[src/rtl/cpu_fetch_pkg.sv]
// Shared widths, decode offsets, FSM states and response entry for the fetch unit.
// Imported by inst_fetch_unit and its response queue.
package cpu_fetch_pkg;

  localparam int NUM_FU      = 8;
  localparam int NUM_REG     = 8;
  localparam int IMM_BIT     = 4;
  localparam int INST_ID_BIT = 8;

  localparam int OP_BIT   = $clog2(NUM_FU);
  localparam int REG_BIT  = $clog2(NUM_REG);
  localparam int INST_BIT = OP_BIT + 3*REG_BIT + IMM_BIT;

  // word packing, MSB to LSB: {op, dst, src0, src1, imm}
  localparam int IMM_LSB  = 0;
  localparam int SRC1_LSB = IMM_LSB + IMM_BIT;
  localparam int SRC0_LSB = SRC1_LSB + REG_BIT;
  localparam int DST_LSB  = SRC0_LSB + REG_BIT;
  localparam int OP_LSB   = DST_LSB + REG_BIT;

  typedef enum logic [1:0] {
    IDLE = 2'd0,
    RUN  = 2'd1,
    DONE = 2'd2
  } fetch_state_e;

  typedef struct packed {
    logic [INST_ID_BIT-1:0] id;
    logic                   last;
    logic [OP_BIT-1:0]      op;
    logic [REG_BIT-1:0]     dst;
    logic [REG_BIT-1:0]     src0;
    logic [REG_BIT-1:0]     src1;
    logic [IMM_BIT-1:0]     imm;
  } resp_t;

  function automatic resp_t decode(
    input logic [INST_BIT-1:0]    w,
    input logic [INST_ID_BIT-1:0] id,
    input logic                   last
  );
    resp_t r;
    r.id   = id;
    r.last = last;
    r.op   = w[OP_LSB   +: OP_BIT];
    r.dst  = w[DST_LSB  +: REG_BIT];
    r.src0 = w[SRC0_LSB +: REG_BIT];
    r.src1 = w[SRC1_LSB +: REG_BIT];
    r.imm  = w[IMM_LSB  +: IMM_BIT];
    return r;
  endfunction

endpackage

[src/rtl/inst_fetch_unit_fifo.sv]
// sync_fifo: synchronous FIFO, any DEPTH >= 2, pointers wrap modulo DEPTH.
// Ports: flush_i/push_i/din_i/pop_i in; dout_o (head), count_o, full_o, empty_o out.
module sync_fifo #(
  parameter  int WIDTH   = 8,
  parameter  int DEPTH   = 4,
  localparam int PTR_BIT = $clog2(DEPTH),
  localparam int CNT_BIT = $clog2(DEPTH + 1)
) (
  input  logic               clk,
  input  logic               rst_n,
  input  logic               flush_i,
  input  logic               push_i,
  input  logic [WIDTH-1:0]   din_i,
  input  logic               pop_i,
  output logic [WIDTH-1:0]   dout_o,
  output logic [CNT_BIT-1:0] count_o,
  output logic               full_o,
  output logic               empty_o
);

  logic [WIDTH-1:0]   mem_q [DEPTH];
  logic [PTR_BIT-1:0] wr_q, wr_d;
  logic [PTR_BIT-1:0] rd_q, rd_d;
  logic [CNT_BIT-1:0] cnt_q, cnt_d;
  logic               do_push;
  logic               do_pop;

  function automatic logic [PTR_BIT-1:0] inc(
    input logic [PTR_BIT-1:0] p
  );
    return (p == PTR_BIT'(DEPTH - 1)) ? '0 : p + PTR_BIT'(1);
  endfunction

  assign full_o  = (cnt_q == CNT_BIT'(DEPTH));
  assign empty_o = (cnt_q == '0);
  assign count_o = cnt_q;
  assign dout_o  = mem_q[rd_q];

  // a pop frees the slot the push needs, even when full
  assign do_pop  = pop_i && !empty_o;
  assign do_push = push_i && (!full_o || do_pop);

  always_comb begin
    wr_d  = wr_q;
    rd_d  = rd_q;
    cnt_d = cnt_q;
    if (flush_i) begin
      wr_d  = '0;
      rd_d  = '0;
      cnt_d = '0;
    end else begin
      if (do_push) wr_d = inc(wr_q);
      if (do_pop)  rd_d = inc(rd_q);
      if (do_push && !do_pop) cnt_d = cnt_q + CNT_BIT'(1);
      if (do_pop && !do_push) cnt_d = cnt_q - CNT_BIT'(1);
    end
  end

  always_ff @(posedge clk or negedge rst_n) begin
    if (!rst_n) begin
      wr_q  <= '0;
      rd_q  <= '0;
      cnt_q <= '0;
    end else begin
      wr_q  <= wr_d;
      rd_q  <= rd_d;
      cnt_q <= cnt_d;
    end
  end

  always_ff @(posedge clk) begin
    if (do_push && !flush_i) mem_q[wr_q] <= din_i;
  end

endmodule

[src/rtl/inst_fetch_unit.sv]
// Program memory + fetch handshake; decoded responses queued into sync_fifo.
// Ports: load_* (program write), start/prog_len, fetch_* (request), inst_* (response),
// done, id_err. Optional id sequence check built when FETCH_ID_CHECK_EN is defined.
module inst_fetch_unit
  import cpu_fetch_pkg::*;
#(
  parameter  int PROG_DEPTH = 256,
  parameter  int FIFO_DEPTH = 4,
  localparam int PC_BIT     = $clog2(PROG_DEPTH)
) (
  input  logic                   clk,
  input  logic                   rst_n,
  input  logic                   load_vld,
  output logic                   load_rdy,
  input  logic [PC_BIT-1:0]      load_addr,
  input  logic [INST_BIT-1:0]    load_data,
  input  logic [PC_BIT:0]        prog_len,
  input  logic                   start,
  input  logic                   fetch_vld,
  output logic                   fetch_rdy,
  input  logic [INST_ID_BIT-1:0] fetch_id,
  input  logic [PC_BIT-1:0]      fetch_pc,
  output logic                   inst_vld,
  input  logic                   inst_rdy,
  output logic                   inst_last,
  output logic [OP_BIT-1:0]      inst_op,
  output logic [INST_ID_BIT-1:0] inst_id,
  output logic [REG_BIT-1:0]     inst_dst_reg,
  output logic [REG_BIT-1:0]     inst_src_reg0,
  output logic [REG_BIT-1:0]     inst_src_reg1,
  output logic [IMM_BIT-1:0]     inst_imm,
  output logic                   done,
  output logic                   id_err
);

  localparam int CNT_BIT  = $clog2(FIFO_DEPTH + 1);
  localparam int RESP_BIT = $bits(resp_t);

  fetch_state_e state_q, state_d;

  logic [PC_BIT:0]       len_q;
  logic [INST_BIT-1:0]   prog_q [PROG_DEPTH];
  logic                  stg_vld_q, stg_vld_d;
  resp_t                 stg_q, stg_d;
  logic [CNT_BIT-1:0]    fifo_cnt;
  logic                  fifo_full;
  logic                  fifo_empty;
  logic [RESP_BIT-1:0]   head_raw;
  resp_t                 head;
  resp_t                 out;
  logic                  fetch_fire;
  logic                  pop;
  logic                  flush;
  logic [PC_BIT:0]       pc_ext;
  logic [PC_BIT:0]       last_pc;

  assign load_rdy = (state_q == IDLE);
  assign done     = (state_q == DONE);
  assign flush    = (state_q == DONE);

  // stage slot counts against capacity; a same-cycle pop is not credited
  assign fetch_rdy  = (state_q == RUN) && !fifo_full &&
                      (int'(fifo_cnt) + int'(stg_vld_q) < FIFO_DEPTH);
  assign fetch_fire = fetch_vld && fetch_rdy;

  assign pc_ext  = {1'b0, fetch_pc};
  assign last_pc = len_q - (PC_BIT+1)'(1);

  assign head     = resp_t'(head_raw);
  assign inst_vld = (state_q == RUN) && !fifo_empty;
  assign pop      = inst_vld && inst_rdy;
  assign out      = inst_vld ? head : '0;

  assign inst_last     = out.last;
  assign inst_op       = out.op;
  assign inst_id       = out.id;
  assign inst_dst_reg  = out.dst;
  assign inst_src_reg0 = out.src0;
  assign inst_src_reg1 = out.src1;
  assign inst_imm      = out.imm;

  always_comb begin
    state_d = state_q;
    unique case (state_q)
      IDLE: if (start) state_d = (prog_len == '0) ? DONE : RUN;
      RUN:  if (pop && head.last) state_d = DONE;
      DONE: state_d = DONE;
      default: state_d = IDLE;
    endcase
  end

  // out-of-range fetches are accepted but never reach the stage
  always_comb begin
    stg_vld_d = fetch_fire && (pc_ext < len_q);
    stg_d     = stg_q;
    if (fetch_fire)
      stg_d = decode(prog_q[fetch_pc], fetch_id, pc_ext == last_pc);
  end

  always_ff @(posedge clk or negedge rst_n) begin
    if (!rst_n) begin
      state_q   <= IDLE;
      len_q     <= '0;
      stg_vld_q <= 1'b0;
      stg_q     <= '0;
    end else begin
      state_q   <= state_d;
      stg_vld_q <= stg_vld_d;
      stg_q     <= stg_d;
      if (state_q == IDLE && start) len_q <= prog_len;
    end
  end

  always_ff @(posedge clk) begin
    if (load_vld && load_rdy) prog_q[load_addr] <= load_data;
  end

  sync_fifo #(
    .WIDTH (RESP_BIT),
    .DEPTH (FIFO_DEPTH)
  ) u_resp_q (
    .clk     (clk),
    .rst_n   (rst_n),
    .flush_i (flush),
    .push_i  (stg_vld_q),
    .din_i   (stg_q),
    .pop_i   (pop),
    .dout_o  (head_raw),
    .count_o (fifo_cnt),
    .full_o  (fifo_full),
    .empty_o (fifo_empty)
  );

`ifdef FETCH_ID_CHECK_EN
  logic [INST_ID_BIT-1:0] exp_id_q;
  logic                   id_err_q;

  // resync to the observed id so one slip flags once, not forever
  always_ff @(posedge clk or negedge rst_n) begin
    if (!rst_n) begin
      exp_id_q <= '0;
      id_err_q <= 1'b0;
    end else if (state_q == IDLE && start) begin
      exp_id_q <= '0;
    end else if (fetch_fire) begin
      exp_id_q <= fetch_id + INST_ID_BIT'(1);
      if (fetch_id != exp_id_q) id_err_q <= 1'b1;
    end
  end

  assign id_err = id_err_q;
`else
  assign id_err = 1'b0;
`endif

endmodule

[config.mk]
export PLATFORM = ihp-sg13g2
export DESIGN_NAME = inst_fetch_unit
export DESIGN_NICKNAME = d
export VERILOG_FILES = /design/src/rtl/cpu_fetch_pkg.sv /design/src/rtl/inst_fetch_unit_fifo.sv /design/src/rtl/inst_fetch_unit.sv
export SDC_FILE = /design/constraint.sdc
export NUM_CORES = 2
export LEC_CHECK = 0
export CORE_ASPECT_RATIO = 1.1
export CORE_UTILIZATION = 41
export CTS_CLUSTER_DIAMETER = 100
export DETAILED_ROUTE_END_ITERATION = 12
export DONT_BUFFER_PORTS = 1
export PLACE_DENSITY = 0.58
export SYNTH_ARGS = -nofsm -noshare
export SYNTH_HDL_FRONTEND = slang
export SYNTH_MEMORY_MAX_BITS = 65536
export SYNTH_SLANG_ARGS = --single-unit
[constraint.sdc]
create_clock -name clk -period 1.3 [get_ports clk]
set_input_delay 0.065 -clock clk [delete_from_list [all_inputs] [get_ports clk]]
set_output_delay 0.065 -clock clk [all_outputs]
set_load 0.01 [all_outputs]
==> impl_metrics.env <==
export IMPL_outcome="finished, violations left"
export IMPL_failed_checks="negative hold slack, max-fanout violations, negative setup slack"
export IMPL_post_layout_nonfiller_instances=22344
export IMPL_post_route_worst_setup_slack_ns=-0.9421
export IMPL_wl_metal2_um=502000
export IMPL_layout_drive_gt1_share_pct=13.95
export IMPL_initial_utilization_pct=41.19
export IMPL_wl_per_cell_um=45.51
export IMPL_cts_made_buffers=730
export IMPL_globalRouteOverflowTotal=0
export IMPL_tritoncts="built"
export IMPL_well_tap_count=0
export IMPL_power_per_cell_area_nw_per_um2=665.4
export IMPL_synth_ff_latch_count=4240
export IMPL_htreeDepth=7
export IMPL_initial_antenna_violation_count=61
export IMPL_critical_path_startpoint_type="input pin"
export IMPL_final_max_slew_viol_count=0
export IMPL_crit_required_ns=1.75
export IMPL_postRouteWirelength_um=1017000
export IMPL_drt_antenna_violating_nets=0
export IMPL_io_pin_count=85
export IMPL_max_slew_margin_rel_pct=63.04
export IMPL_final_fill_count=45023
export IMPL_max_slew_worst_pin_slew_ns=0.9268
export IMPL_finClkSkew_ns=0.03096
export IMPL_floorplan_die_area_um2=966500
export IMPL_detailedRoute_firstPassIterationCount=5
export IMPL_detail_route_iter0_violations=8908
export IMPL_share_of_the_yosys_chip_area_belonging_to_registers_pct=56.36
export IMPL_worst_ir_drop_vdd_mv=21.32
export IMPL_finalNetCount=22326
export IMPL_ys_warn_count=1
export IMPL_grt_pass1_vias=140653
export IMPL_final_routed_drc_violation_total=0
export IMPL_grt_setup_unrepaired="true"
export IMPL_clk_sink_count=4240
export IMPL_power_leakage_nw=29720
export IMPL_timing_hold_worst_class="input pin to flip-flop"
export IMPL_final_min_period_over_clock_period_pct=172.5
export IMPL_netlist_instances=13092
export IMPL_floorplan_rows=262
export IMPL_place_detailed_instances=20999
export IMPL_clock_fmax_ghz=0.4460
export IMPL_finalHoldWorstSlack_ns=-0.2714
export IMPL_cp_max_fo=24
export IMPL_dr_max_layer_used="Metal5"
export IMPL_final_core_util_pct=54.11
export IMPL_grt_pass1_wl_um=1355000
export IMPL_crit_path_end_kind="flip-flop"
export IMPL_fp_dieH_um=1029
export IMPL_maximum_number_of_pins_on_one_net_before_global_route_repair=124
export IMPL_arrival_ns=2.69
export IMPL_clk_root_buffer_cell="sg13g2_buf_16"
export IMPL_synthesis_area_um2=368500
export IMPL_global_placement_routability_congestion=0.5374
export IMPL_wl_metal3_um=470200
export IMPL_hold_viol=8
export IMPL_io_buffer_count=0
export IMPL_clk_latency_ns=0.60
export IMPL_synth_lib_cells_used_distinct=41
export IMPL_maxCapViolCount=0
export IMPL_synthToLayoutAreaGrowth_pct=31.35
export IMPL_clock_pin_transition_on_the_worst_setup_and_hold_timing_paths_ns=0.03
export IMPL_path_class="input pin to flip-flop"
export IMPL_max_fanout_violation_count=5
export IMPL_floorplan_die_width_um=939.0
export IMPL_metal4_wirelength_um=41220
export IMPL_grt_overall_usage_pct=13.02
export IMPL_finalSetupViolations=4248
export IMPL_number_of_buffers_on_the_longest_clock_path=5
export IMPL_route_detailed_vias_per_inst=6.076
export IMPL_via_total_after_detailed_routing=135772
export IMPL_post_route_min_period_ns=2.242
export IMPL_syn_avg_cell_area_um2=28.15
export IMPL_post_dp_hpwl_um=760700
export IMPL_coreArea_um2=894700
## worst max-delay path, cell delays in order
cell	delay, ns
sg13g2_buf_8	0.06
sg13g2_buf_8	0.08
sg13g2_buf_16	0.08
sg13g2_buf_8	0.08
sg13g2_buf_8	0.09
sg13g2_buf_1	0.16
sg13g2_buf_1	0.30
sg13g2_buf_1	0.36
sg13g2_mux4_1	0.34
sg13g2_nand2b_1	0.15
sg13g2_a221oi_1	0.29
sg13g2_buf_4	0.17
sg13g2_o21ai_1	0.06
sg13g2_o21ai_1	0.13
sg13g2_and4_1	0.20
sg13g2_nor4_1	0.04
## stage by stage
| stage | area, µm² | total power, W | setup TNS, ns | setup slack (ns) |
|---|---|---|---|---|
| floorplan | 401000 | 0.1890 | -164.31 | -0.1479 |
| global placement | 433100 | 0.1938 | -2987.62 | -3.421 |
| detailed placement | 433800 | 0.1938 | -3080.83 | -3.988 |
| CTS | 476300 | 0.3211 | -2217.18 | -0.7933 |
| global route | 483900 | 0.3280 | -2467.99 | -1.005 |
| finish | 484100 | 0.3221 | -1544.98 | -0.9421 |
## power breakdown
group / internal, W / switching (W) / total (W)
Sequential: 0.177 / 0.000863 / 0.178
Clock: 0.0844 / 0.0430 / 0.127
Combinational: 0.00767 / 0.00870 / 0.0164
## cells by family after synthesis
family                    synth area share (%)
and+or+nand+nor                          2.666
AOI/OAI and AO/OA                        1.802
buffers and inverters                    6.761
xor gates and xnor gates               0.04333
muxes                                    32.36
other                                 0.003939
DFF                                      56.36
## cells in the mapped netlist
cell | count | share of area (%)
sg13g2_buf_2 | 120 | 0.30
sg13g2_nand2b_1 | 184 | 0.45
sg13g2_a21oi_1 | 121 | 0.30
sg13g2_nor3_1 | 51 | 0.13
sg13g2_buf_8 | 506 | 3.2
sg13g2_inv_1 | 27 | 0.040
sg13g2_tielo | 1 | 0.0020
sg13g2_nor2b_1 | 26 | 0.064
sg13g2_mux2_1 | 4408 | 22
sg13g2_mux4_1 | 1031 | 11
sg13g2_or4_1 | 1 | 0.0039
sg13g2_buf_4 | 322 | 1.3
sg13g2_nand3_1 | 97 | 0.24
sg13g2_a21o_1 | 22 | 0.076
sg13g2_or2_1 | 18 | 0.044
sg13g2_dfrbpq_1 | 4240 | 56
sg13g2_nor2_2 | 47 | 0.14
sg13g2_and2_2 | 1 | 0.0030
sg13g2_nand3b_1 | 5 | 0.017
sg13g2_xnor2_1 | 7 | 0.028
sg13g2_tiehi | 1 | 0.0020
sg13g2_a21oi_2 | 1 | 0.0039
sg13g2_nor4_1 | 24 | 0.071
sg13g2_nor3_2 | 2 | 0.0089
sg13g2_inv_2 | 1 | 0.0020
sg13g2_nor2_1 | 311 | 0.61
sg13g2_buf_16 | 66 | 0.81
sg13g2_nand2_2 | 10 | 0.030
sg13g2_a221oi_1 | 90 | 0.35
sg13g2_a22oi_1 | 135 | 0.40
sg13g2_buf_1 | 561 | 1.1
sg13g2_nand2_1 | 250 | 0.49
sg13g2_and3_1 | 6 | 0.021
sg13g2_and4_1 | 4 | 0.016
sg13g2_nand4_1 | 39 | 0.12
sg13g2_nor4_2 | 1 | 0.0059
sg13g2_and2_1 | 65 | 0.16
sg13g2_nand2b_2 | 2 | 0.0079
sg13g2_xor2_1 | 4 | 0.016
sg13g2_or3_1 | 11 | 0.038
sg13g2_o21ai_1 | 273 | 0.67
## path summary, 6_finish.rpt
| path | slack (ns) | endpoint | startpoint | depth (start not counted) |
|---|---|---|---|---|
| worst min-delay path | -0.27 | stg_q[1] | fetch_pc[7] | 2 |
| worst min register to register | 0.31 | u_resp_q.mem_q[2][1] | u_resp_q.mem_q[2][1] | 1 |
| max in group asynchronous | 0.21 | stg_q[5] | rst_n | 3 |
| min in group asynchronous | 0.21 | stg_q[7] | rst_n | 1 |
| worst max-delay path | -0.94 | stg_q[2] | fetch_pc[1] | 16 |
| worst max register to register | -0.85 | stg_q[13] | prog_q[189][13] | 7 |
## cell type report
type                       instances  area [µm²]  share of cell area, %
antenna                           45       244.9                0.05060
clock buffer                     754       34180                  7.061
clock inverter                     6       41.73               0.008621
inverter                          28       172.4                0.03561
multi-input combinational       7247      136800                  28.26
sequential                      4240      207700                  42.91
tie                             4197       30460                  6.292
timing repair buffer            5827       74450                  15.38
## registers in the layout, summed over array words and instances (netlist names)
register,flops
u_resp_q.count_o,3
stg_vld_q,1
len_q,9
stg_q,25
u_resp_q.rd_q,2
prog_q,4096
state_q,2
u_resp_q.mem_q,100
u_resp_q.wr_q,2
## layer usage
metal / up-vias / track usage, %
Metal1: 66772 / -
Metal2: 65259 / 30.06
Metal3: 3533 / 22.05
Metal4: 208 / 0.4968
Metal5: - / 0.09694
## what timing repair did
action                                   CTS  global route
resized for setup                        908           476
hold endpoints to repair                1980           128
setup buffers                            120           223
hold buffers                             122             5
endpoints found under the setup margin  4255          4255
pin swaps                                146           150
## cells in the final DEF, fill, tap and decap left out, types with 45 or more instances in the layout
cell type and instances:
sg13g2_a21oi_1 101, sg13g2_a221oi_1 90, sg13g2_a22oi_1 135, sg13g2_and2_1 56, sg13g2_antennanp 45, sg13g2_buf_1 3639
sg13g2_buf_16 1107, sg13g2_buf_2 443, sg13g2_buf_4 433, sg13g2_buf_8 833, sg13g2_dfrbpq_1 4233, sg13g2_dlygate4sd3_1 126
sg13g2_mux2_1 4401, sg13g2_mux4_1 1031, sg13g2_nand2_1 209, sg13g2_nand2_2 51, sg13g2_nand2b_1 181, sg13g2_nand3_1 97
sg13g2_nor2_1 209, sg13g2_nor2_2 149, sg13g2_o21ai_1 273, sg13g2_tiehi 4196
No activity file was read; power rests on OpenSTA's default activity.
